[src/rtl/bin_to_bcd_seq_if.sv]
// Request/result bundle for the sequential binary-to-BCD converter.
// The master drives start/bin_in and the slave (converter) returns busy/done/result.
interface bin_to_bcd_seq_if #(
  parameter int IN_WIDTH = 8,
  parameter int DIGITS   = 3
);
  logic                  start;
  logic [IN_WIDTH-1:0]   bin_in;
  logic                  busy;
  logic                  done;
  logic [4*DIGITS-1:0]   bcd_out;
  logic                  overflow;

  modport master (output start, bin_in, input busy, done, bcd_out, overflow);
  modport slave  (input start, bin_in, output busy, done, bcd_out, overflow);
endinterface

[src/rtl/bin_to_bcd_seq.sv]
// Sequential binary-to-BCD converter: one decimal digit per clock via divide-by-10,
// plus the combinational unsigned/signed divider it is built around.
module div #(
  parameter int a_width  = 8,
  parameter int b_width  = 4,
  parameter int tc_mode  = 0,
  parameter int rem_mode = 1
) (
  input  logic [a_width-1:0] a,
  input  logic [b_width-1:0] b,
  output logic [a_width-1:0] quotient,
  output logic [b_width-1:0] remainder,
  output logic               divide_by_0
);
  logic [a_width-1:0] b_x;
  logic [a_width-1:0] q_raw;
  logic [a_width-1:0] r_raw;
  logic [a_width-1:0] r_fix;

  always_comb begin
    if (tc_mode != 0) b_x = a_width'($signed(b));
    else              b_x = a_width'(b);
    divide_by_0 = (b == '0);
    if (divide_by_0) begin
      q_raw = '1;
      r_raw = a;
    end else if (tc_mode != 0) begin
      q_raw = $signed(a) / $signed(b_x);
      r_raw = $signed(a) % $signed(b_x);
    end else begin
      q_raw = a / b_x;
      r_raw = a % b_x;
    end
    // modulus mode: remainder takes the sign of the divisor
    r_fix = r_raw;
    if ((rem_mode == 0) && (tc_mode != 0) && (r_raw != '0) &&
        (r_raw[a_width-1] != b_x[a_width-1]))
      r_fix = r_raw + b_x;
    quotient  = q_raw;
    remainder = b_width'(r_fix);
  end
endmodule

// state  | meaning
// IDLE   | waiting for start; result held
// DIV    | peeling one digit per clock, units first
// DONE   | one-cycle done pulse; start ignored
module bin_to_bcd_seq #(
  parameter int IN_WIDTH = 8,
  parameter int DIGITS   = 3
) (
  input  logic             clk,
  input  logic             reset_n,
  bin_to_bcd_seq_if.slave  bus
);
  localparam int IDX_W = $clog2(DIGITS + 1);

  typedef enum logic [1:0] {S_IDLE = 2'd0, S_DIV = 2'd1, S_DONE = 2'd2} state_t;

  state_t                state_q, state_d;
  logic [IN_WIDTH-1:0]   work_q, work_d;
  logic [IDX_W-1:0]      idx_q, idx_d;
  logic [4*DIGITS-1:0]   bcd_q, bcd_d;
  logic                  ovf_q, ovf_d;
  logic [IN_WIDTH-1:0]   quot;
  logic [3:0]            rem;
  logic                  div_zero;

  div #(.a_width(IN_WIDTH), .b_width(4), .tc_mode(0), .rem_mode(1)) u_div (
    .a           (work_q),
    .b           (4'd10),
    .quotient    (quot),
    .remainder   (rem),
    .divide_by_0 (div_zero)
  );

  // divisor is the constant 10, so this can only fire on a broken divider
  assert property (@(posedge clk) disable iff (!reset_n) !div_zero);

  always_ff @(posedge clk or negedge reset_n) begin
    if (!reset_n) begin
      state_q <= S_IDLE;
      work_q  <= '0;
      idx_q   <= '0;
      bcd_q   <= '0;
      ovf_q   <= 1'b0;
    end else begin
      state_q <= state_d;
      work_q  <= work_d;
      idx_q   <= idx_d;
      bcd_q   <= bcd_d;
      ovf_q   <= ovf_d;
    end
  end

  always_comb begin
    state_d = state_q;
    work_d  = work_q;
    idx_d   = idx_q;
    bcd_d   = bcd_q;
    ovf_d   = ovf_q;
    case (state_q)
      S_IDLE: begin
        if (bus.start) begin
          work_d  = bus.bin_in;
          idx_d   = '0;
          bcd_d   = '0;
          ovf_d   = 1'b0;
          state_d = S_DIV;
        end
      end
      S_DIV: begin
        for (int k = 0; k < DIGITS; k++) begin
          if (idx_q == IDX_W'(k)) bcd_d[4*k +: 4] = rem;
        end
        work_d = quot;
        idx_d  = idx_q + IDX_W'(1);
        // fixed latency: no early exit when work reaches zero
        if (idx_q == IDX_W'(DIGITS - 1)) begin
          ovf_d   = (quot != '0);
          state_d = S_DONE;
        end
      end
      S_DONE:  state_d = S_IDLE;
      default: state_d = S_IDLE;
    endcase
  end

  assign bus.busy     = (state_q != S_IDLE);
  assign bus.done     = (state_q == S_DONE);
  assign bus.bcd_out  = bcd_q;
  assign bus.overflow = ovf_q;
endmodule

[src/flat_wrapper.sv]
// flat-port wrapper written by rule: the top's interface ports become plain ports
module bin_to_bcd_seq_flat 
#(
  parameter int IN_WIDTH = 8,
  parameter int DIGITS   = 3
)
  (clk, reset_n, bus_start, bus_bin_in, bus_busy, bus_done, bus_bcd_out, bus_overflow);
  bin_to_bcd_seq_if #(.IN_WIDTH(IN_WIDTH), .DIGITS(DIGITS)) bus_i ();
  input  logic clk;
  input  logic reset_n;
  input wire logic [$bits(bus_i.start)-1:0] bus_start;
  input wire logic [$bits(bus_i.bin_in)-1:0] bus_bin_in;
  output wire logic [$bits(bus_i.busy)-1:0] bus_busy;
  output wire logic [$bits(bus_i.done)-1:0] bus_done;
  output wire logic [$bits(bus_i.bcd_out)-1:0] bus_bcd_out;
  output wire logic [$bits(bus_i.overflow)-1:0] bus_overflow;
  assign bus_i.start = bus_start;
  assign bus_i.bin_in = bus_bin_in;
  assign bus_busy = bus_i.busy;
  assign bus_done = bus_i.done;
  assign bus_bcd_out = bus_i.bcd_out;
  assign bus_overflow = bus_i.overflow;
  bin_to_bcd_seq #(.IN_WIDTH(IN_WIDTH), .DIGITS(DIGITS)) u_core (.clk(clk), .reset_n(reset_n), .bus(bus_i));
endmodule
[config.mk]
export PLATFORM = ihp-sg13g2
export DESIGN_NAME = bin_to_bcd_seq_flat
export DESIGN_NICKNAME = d
export VERILOG_FILES = /design/src/rtl/bin_to_bcd_seq_if.sv /design/src/rtl/bin_to_bcd_seq.sv /design/src/flat_wrapper.sv
export SDC_FILE = /design/constraint.sdc
export NUM_CORES = 1
export LEC_CHECK = 0
export BUFFER_PORTS_ARGS = -buffer_cell sg13g2_buf_2
export CORE_AREA = 24 24 144 171
export DETAILED_ROUTE_END_ITERATION = 12
export DIE_AREA = 0 0 168 195
export PLACE_DENSITY = 0.65
export SKIP_CTS_REPAIR_TIMING = 1
export SYNTH_ARGS = -nofsm -noshare
export SYNTH_HDL_FRONTEND = slang
export SYNTH_HIERARCHICAL = 1
export SYNTH_SLANG_ARGS = --single-unit
[constraint.sdc]
create_clock -name clk -period 4.7 [get_ports clk]
set_clock_uncertainty 0.15 [all_clocks]
set_input_delay 0.705 -clock clk [delete_from_list [all_inputs] [get_ports clk]]
set_output_delay 0.705 -clock clk [all_outputs]
set_load 0.01 [all_outputs]
* Yosys cells after proc, flatten, opt, wreduce, memory -nomap -nowiden *
Index checks and enable logic that the tools add are counted.

word-level totals
  flip-flop bits (word level) = 25
  bits of input ports = 11
  output and inout port bits = 15
  logic and storage cells = 43

cells by class
  add/subtract/negate cells = 1
  divide/modulo/power cells = 2
  equality and inequality tests = 8
  mux-type cells = 15
  reductions and logical operators = 10

operators by type and width
  kind                                                   count
  one-hot mux 12 bit (2 select lines)                    1
  one-hot mux 8 bit (2 select lines)                     1
  2-to-1 mux 12 bit                                      1
  2-to-1 mux 4 bit                                       3
  AND reduction 3 bit                                    3
  divider 8 x 4 -> 8 bit, second input constant          1
  modulo 8 x 4 -> 8 bit, second input constant           1
  2-to-1 mux 8 bit                                       1
  one-hot mux 2 bit (2 select lines)                     2
  nonzero test 8 bit                                     1
  2-to-1 mux 2 bit                                       3
  inequality test 2 x 1 -> 1 bit, second input constant  3
  == test 2 x 1 -> 1 bit, second input constant          2
  == test 2 bit, second input constant                   2
  logical NOT 2 bit                                      2
  AND reduction 2 bit                                    2
  nonzero test 2 bit                                     2
  adder 2 x 1 -> 2 bit, second input constant            1
  2-to-1 mux 1 bit                                       2
  inequality test 2 bit, second input constant           1
  one-hot mux 1 bit (2 select lines)                     1

* Longest topological paths before layout *
Gate-level depths: netlist of run 1.

  word-level depth = 4
  depth in mapped cells = 33

* Hierarchy *
The synthesis of run 1 kept the hierarchy.

by module, submodules not included
  module          times used  cells an instance  area each (um^2)  seq. area each (um^2)
  div             1           451                4613.3            0.0
  bin_to_bcd_seq  1           120                2182.3            1224.7

* Worst setup path after synthesis of run 1 *
No wires, ideal clock.

  kind = reg-to-reg
  start point = reg u_core.work_q[6]
  end point = reg u_core.bcd_q[1] (netlist: u_core/bus.bcd_out[1])
  setup time = 0.119 ns
  arrival time = 3.701 ns
  required time = 4.431 ns
  slack = 0.730 ns
  cell stages (with the launch flop) = 32
  clock period less this slack = 3.970 ns
  path through = dfrbpq_1 > buf_2 > inv_1 > a221oi_1 > nand3_1 > and4_1 > buf_4 > nor2_2 > mux2_2 > a21o_1 > buf_4 > mux2_1 > a221oi_1 > buf_2 > nand4_1 > and4_1 > buf_4 > a221oi_1 > nor3_2 > buf_8 > xnor2_1 > a221oi_1 > a21o_1 > a22oi_1 > or3_1 > buf_2 > or2_1 > a21o_1 > and3_1 > xnor2_1 > and3_1 > a21o_1

on the way
  longest elaborated chain between the ends = 3

ends and longest elaborated chain
  item                                 RTL line               RTL
  from (decl)                          bin_to_bcd_seq.sv:61   logic [IN_WIDTH-1:0] work_q, work_d;
  from (signal assigned)               bin_to_bcd_seq.sv:89   work_q <= work_d;
  modulo 8 x 4 -> 8 bit                bin_to_bcd_seq.sv:32   r_raw = a % b_x;
  net u_core.rem[1]                    bin_to_bcd_seq.sv:66   logic [3:0] rem;
  2-to-1 mux 4 bit                     bin_to_bcd_seq.sv:114  if (idx_q == IDX_W'(k)) bcd_d[4*k +: 4] = rem;
  one-hot mux 12 bit (2 select lines)  bin_to_bcd_seq.sv:102  case (state_q)
  to (signal assigned)                 bin_to_bcd_seq.sv:85   bcd_q <= '0;
  to (signal assigned)                 bin_to_bcd_seq.sv:91   bcd_q <= bcd_d;
  to (decl)                            bin_to_bcd_seq.sv:63   logic [4*DIGITS-1:0] bcd_q, bcd_d;

The timed path passes the listed nets, and every way through them passes these cells. The select of a mux whose other input is x is not followed.
A chain may end at the register's enable or synchronous reset.

* Worst setup path after layout of run 1 *
  start point = reg u_core.work_q[5]
  end point = reg u_core.bcd_q[1] (netlist: u_core/bus.bcd_out[1])

The elaborated chain is that of the path after synthesis.

==> results of run 1 <==
==> worst min-delay path, delay by kind of cell, from the launching register on <==
kind | cells | cell delay [ps]
DFF | 1 | 170
AOI/OAI and AO/OA | 1 | 60
buffers and inverters | 1 | 30
==> per-stage QoR <==
step           utilization (%)  setup slack (ps)  total power, mW
2_1_floorplan                -               730             1.67
3_3_place_gp              38.5               315             1.85
3_5_place_dp              38.5               204             1.88
4_1_cts                   39.3               192             2.02
5_1_grt                   39.9             -29.7             2.29
6_report                  39.9               229             2.14
==> power by group through the flow <==
stage,Sequential (mW),Clock (mW),Combinational [mW]
after floorplan,0.462,0,1.21
after global placement,0.468,0,1.38
after detailed placement,0.473,0,1.41
after global routing,0.477,0.147,1.66
final,0.470,0.137,1.53
after CTS,0.469,0.140,1.41
==> cell usage in the layout (no fill, tap or decap), types with 3 or more instances in the layout <==
master / count
a21o_1: 30
a21oi_1: 30
a221oi_1: 22
a22oi_1: 28
and2_1: 9
and3_1: 20
and4_1: 6
buf_1: 37
buf_2: 28
buf_8: 5
dfrbpq_1: 25
inv_1: 25
inv_2: 4
mux2_1: 9
nand2_1: 51
nand2_2: 3
nand2b_1: 14
nand3_1: 35
nand3b_1: 4
nand4_1: 21
nor2_1: 41
nor2_2: 5
nor2b_1: 17
nor2b_2: 3
nor3_1: 14
nor4_1: 10
nor4_2: 3
o21ai_1: 58
or2_1: 6
or3_1: 4
or4_1: 7
xnor2_1: 7
==> flip-flops by register name (all words and copies together) (netlist names) <==
signal,flops
u_core/bus.bcd_out,12
u_core/bus.overflow,1
u_core/idx_q,2
u_core/state_q,2
u_core/work_q,8
==> per-layer routing <==
metal / share of wire [%] / global-route usage [%] / vias to the layer above
Metal1: - / - / 2140
Metal4: 8.6 / 0.121 / 8
Metal2: 49 / 16.4 / 2140
Metal3: 42 / 9.58 / 260
Metal5: 0.38 / 0 / -
==> final cells by class <==
type	instances	area (um2)
multi-input cells	465	4800
fillers	1141	10400
flip-flops and latches	25	1220
inverters	26	149
clock inverters	3	16.3
clock buffers	5	118
tie cells	4	29.0
repair buffers	66	537
==> worst max path at each step <==
stage | from | endpoint | slack (ps) | cells after the start
finish | u_core/work_q[5] | u_core/bus.bcd_out[1] | 230 | 28
global route | u_core/work_q[5] | u_core/bus.bcd_out[5] | -30 | 28
CTS | u_core/work_q[5] | u_core/bus.bcd_out[5] | 190 | 26
detailed placement | u_core/work_q[5] | u_core/bus.bcd_out[1] | 200 | 26
global placement | u_core/work_q[5] | u_core/bus.bcd_out[1] | 310 | 25
floorplan | u_core/work_q[6] | u_core/bus.bcd_out[1] | 730 | 31
==> impl_metrics.json, run 1 <==
{
  "status": "complete, no violations",
  "ys_warn_count": 5,
  "timing.rr.start": "u_core/work_q[5]",
  "cp.arrival_ps": 4350,
  "swShare_pct": 48.8,
  "drt_iter0_drc": 386,
  "worst_path_max_delay_cell": "a221oi_1",
  "cellLeakagePower_nw": 668,
  "synthesis.area_um2": 6790,
  "max_freq_mhz": 224,
  "hold_path_depth": 2,
  "drc_errors": 0,
  "crit_path_end_kind": "register",
  "grt_pass1_wl_mm": 25.6,
  "fp.dieH_um": 195,
  "placed_cells": 575,
  "synthToLayoutAreaGrowth_pct": 1.20,
  "max_stage_delay_ps": 240,
  "r2r-end": "u_core/bus.bcd_out[1]",
  "finalHoldViolCount": 0,
  "vdd_drop_max_mv": 3.44,
  "worstMarginPinSlew_ps": 344,
  "cap_violations": 0,
  "hold_class": "reg2reg",
  "fp.coreArea_um2": 17200,
  "grt_max_degree": 38,
  "fin_setup_tns_ps": 0,
  "dr.pass1.iters": 5,
  "p_switching_mw": 1.04,
  "startpoint_type": "register",
  "p_per_area_nw_per_um2": 311,
  "overflow": 0,
  "synth_cells": 570,
  "io_buffer_count": 25,
  "wire_per_inst_um": 27.3,
  "rows": 38,
  "gp_congestion": 0.512,
  "cts_root_buf": "buf_8",
  "postRouteWirelength_mm": 16.2,
  "die_width_um": 168,
  "pwr-share-clk_pct": 6.4,
  "cts.sinks": 25,
  "syn_area_per_cell_um2": 11.9,
  "crit_fanout": 8,
  "insertedDiodeCount": 0,
  "hold_start": "u_core/bus.bcd_out[11]",
  "place_area_um2": 6630,
  "drv_fanout": 0,
  "comb_power_share_pct": 71.6,
  "die_area_um2": 32800,
  "internal_power_mw": 1.09,
  "cts_made_buffers": 5,
  "clk_path_buf_depth": 2,
  "finalCritPeriodShare_pct": 95.1,
  "post-route-cell-area_um2": 6870,
  "grt_pass1_vias": 4099,
  "r2r_slack_ps": 230,
  "routed-wl-metal4_mm": 1.39,
  "final_cells": 594,
  "gr-usage-all-layers_pct": 6.34,
  "reg2regPathDepth": 28,
  "cp_common_cell": "a221oi_1",
  "maxSlewViolCount": 0,
  "hpwl_mm": 12.3,
  "path_class": "reg2reg",
  "worstPathRequired_ps": 4580,
  "cts.clk_slew.worst_paths_ps": 30,
  "slew_headroom_pct": 86.3,
  "hold_end": "u_core/bus.bcd_out[11]",
  "vias": 4548,
  "n_tap_cell": 0,
  "metal3_length_mm": 6.88,
  "setup_violations": 0,
  "metal2Wirelength_mm": 7.91,
  "cts_tree": "built",
  "cpLargestDelayFamily": "compound AO/OA/AOI/OAI gates",
  "final.min_clock_period_ps": 4470,
  "viasPerCell": 7.66,
  "drive_gt1_share_pct": 9.76,
  "htree_levels": 2,
  "final_nets": 604,
  "start_util_pct": 39.4,
  "ios": 26,
  "p_seq_share_pct": 22.0,
  "holdWs_ps": 150,
  "grt_antenna_before_repair": 0,
  "clk_latency_ps": 150,
  "ant_nets": 0,
  "path_buf_inv": 5
}
Power figures use the tool's default switching activity.
==> run 2: changes to the inputs <==
--- a/config.mk
+++ b/config.mk
@@ -11,6 +11,7 @@
 export DIE_AREA = 0 0 168 195
 export PLACE_DENSITY = 0.65
 export SKIP_CTS_REPAIR_TIMING = 1
+export SLEW_MARGIN = 10
 export SYNTH_ARGS = -nofsm -noshare
 export SYNTH_HDL_FRONTEND = slang
 export SYNTH_HIERARCHICAL = 1
==> constraint.sdc (replaced) <==
create_clock -name clk -period 5.7 [get_ports clk]
set_clock_uncertainty 0.15 [all_clocks]
set_input_delay 0.855 -clock clk [delete_from_list [all_inputs] [get_ports clk]]
set_output_delay 0.855 -clock clk [all_outputs]
set_load 0.01 [all_outputs]
==> run 2 against run 1 <==
Net effect:
- sequential power decreased by 18%
- critical path depth decreased by 2
- non-clock buffer count shrank 12
- clock-buffer cell count is the same
==> impl_metrics.json, run 2 (synthesized netlist as in run 1, its figures left out) <==
{
  "status": "complete, no violations",
  "worstMarginPinSlew_ps": 318,
  "vias": 4417,
  "cellLeakagePower_nw": 669,
  "hold_start": "u_core/bus.bcd_out[10]",
  "drv_fanout": 0,
  "finalCritPeriodShare_pct": 79.9,
  "n_tap_cell": 0,
  "setup_violations": 0,
  "final_common_cell": "o21ai_1",
  "rows": 38,
  "cts.clk_slew.worst_paths_ps": 30,
  "grt_pass1_vias": 4146,
  "cp.arrival_ps": 4430,
  "synthToLayoutAreaGrowth_pct": -0.454,
  "slew_headroom_pct": 87.3,
  "largest_register_ffs": 12,
  "grt_pass1_wl_mm": 25.8,
  "fin_setup_tns_ps": 0,
  "placed_cells": 574,
  "post-route-cell-area_um2": 6760,
  "wire_per_inst_um": 26.8,
  "fin_ws_ps": 1140,
  "hpwl_mm": 12.2,
  "metal2_usage_pct": 16.4,
  "cts_tree": "built",
  "die_width_um": 168,
  "worstPathRequired_ps": 5580,
  "hold_class": "reg2reg",
  "rsz0062_at_grt": "no",
  "final_cells": 582,
  "crit_fanout": 8,
  "final_nets": 592,
  "hold_end": "u_core/bus.bcd_out[10]",
  "cts.sinks": 25,
  "finalHoldViolCount": 0,
  "mostFrequentLayoutCells": "58 x o21ai_1, 52 x nand2_1, 41 x nor2_1",
  "ant_nets": 0,
  "clk_latency_ps": 140,
  "gp_congestion": 0.507,
  "clk_path_buf_depth": 2,
  "final.min_clock_period_ps": 4560,
  "drive_gt1_share_pct": 8.76,
  "viasPerCell": 7.59,
  "timing.rr.start": "u_core/work_q[5]",
  "max_freq_mhz": 219,
  "max_stage_delay_ps": 300,
  "htree_levels": 2,
  "path_buf_inv": 2,
  "fp.coreArea_um2": 17200,
  "hold_path_depth": 2,
  "start_util_pct": 39.4,
  "cap_violations": 0,
  "fp.dieH_um": 195,
  "grt_antenna_before_repair": 0,
  "place_area_um2": 6620,
  "busiest_layer": "Metal2",
  "cpLargestDelayFamily": "simple AND/OR/NAND/NOR gates",
  "gr-usage-all-layers_pct": 6.31,
  "crit_path_end_kind": "register",
  "insertedDiodeCount": 0,
  "postRouteWirelength_mm": 15.6,
  "drc_errors": 0,
  "p_per_area_nw_per_um2": 251,
  "ios": 26,
  "cts_made_buffers": 5,
  "drt_iter0_drc": 246,
  "use_metal4_pct": 0.310,
  "overflow": 0,
  "io_buffer_count": 25,
  "die_area_um2": 32800,
  "dr.pass1.iters": 6,
  "reg2regPathDepth": 26,
  "startpoint_type": "register",
  "grt.metal3_usage_pct": 9.36,
  "cts_root_buf": "buf_8",
  "grt_max_degree": 38,
  "maxSlewViolCount": 0,
  "r2r-end": "u_core/bus.bcd_out[1]",
  "vdd_drop_max_mv": 2.59,
  "pre_cts_ws_ps": 1220,
  "r2r_slack_ps": 1140,
  "worst_path_max_delay_cell": "a221oi_1",
  "path_class": "reg2reg",
  "holdWs_ps": 149
}
-- run 2: changes by cell type in the layout (fill, tap and decap cells not counted) --
cell / change
and4_1: +1
and4_2: -1
buf_1: -8
buf_2: -3
buf_4: -1
nand2_1: +1
nand2_2: -1
nor3_1: +1
nor3_2: -1
-- run 2: how the worst max path moves through the flow --
stage                           startpoint                     to  cells after the start
after floorplan           u_core/work_q[6]  u_core/bus.bcd_out[1]                     31
after global placement    u_core/work_q[5]  u_core/bus.bcd_out[1]                     26
after detailed placement  u_core/work_q[5]  u_core/bus.bcd_out[1]                     26
after CTS                 u_core/work_q[5]  u_core/bus.bcd_out[1]                     26
after global routing      u_core/work_q[7]  u_core/bus.bcd_out[1]                     26
final                     u_core/work_q[5]  u_core/bus.bcd_out[1]                     26
-- run 2: per-stage QoR --
step / utilization (%) / total power [mW]
global placement: 38.4 / 1.52
global route: 39.2 / 1.84
floorplan: - / 1.38
detailed placement: 38.4 / 1.54
finish: 39.2 / 1.70
CTS: 39.2 / 1.65
-- run 2: power breakdown --
| group | switching, mW | internal (mW) | total (mW) |
|---|---|---|---|
| Clock | 0.0440 | 0.0664 | 0.111 |
| Combinational | 0.738 | 0.464 | 1.20 |
| Sequential | 0.0378 | 0.348 | 0.386 |
-- run 2: metal layers --
layer	part of all wire [%]	routed length [um]	vias to the layer above
Metal5	0.20	31	-
Metal4	8.3	1290	9
Metal3	42	6570	220
Metal2	49	7690	2072
Metal1	-	-	2116
-- run 2: cell type report --
| class | instances | area, um2 |
|---|---|---|
| repair buffers | 54 | 437 |
| multi-input cells | 465 | 4780 |
| inverters | 26 | 149 |
| fillers | 1176 | 10500 |
| clock inverters | 3 | 16.3 |
| flip-flops and latches | 25 | 1220 |
| tie cells | 4 | 29.0 |
| clock buffers | 5 | 118 |
-- run 2: worst register-to-register path, stage by stage, from the launching register on --
cell and delay [ps]:
dfrbpq_1 210, nor2_1 80, o21ai_1 100, nor4_2 270, and4_1 290, nor2_2 70
buf_1 170, o21ai_1 140, or3_1 180, a21oi_1 90, a221oi_1 300, nand4_1 160
and4_1 200, a221oi_1 220, nor3_2 110, buf_1 130, xnor2_1 160, a221oi_1 300
a21o_1 170, a22oi_1 60, or3_1 220, or2_1 130, a21o_1 100, and3_1 80
xnor2_1 120, and3_1 150, a21o_1 70
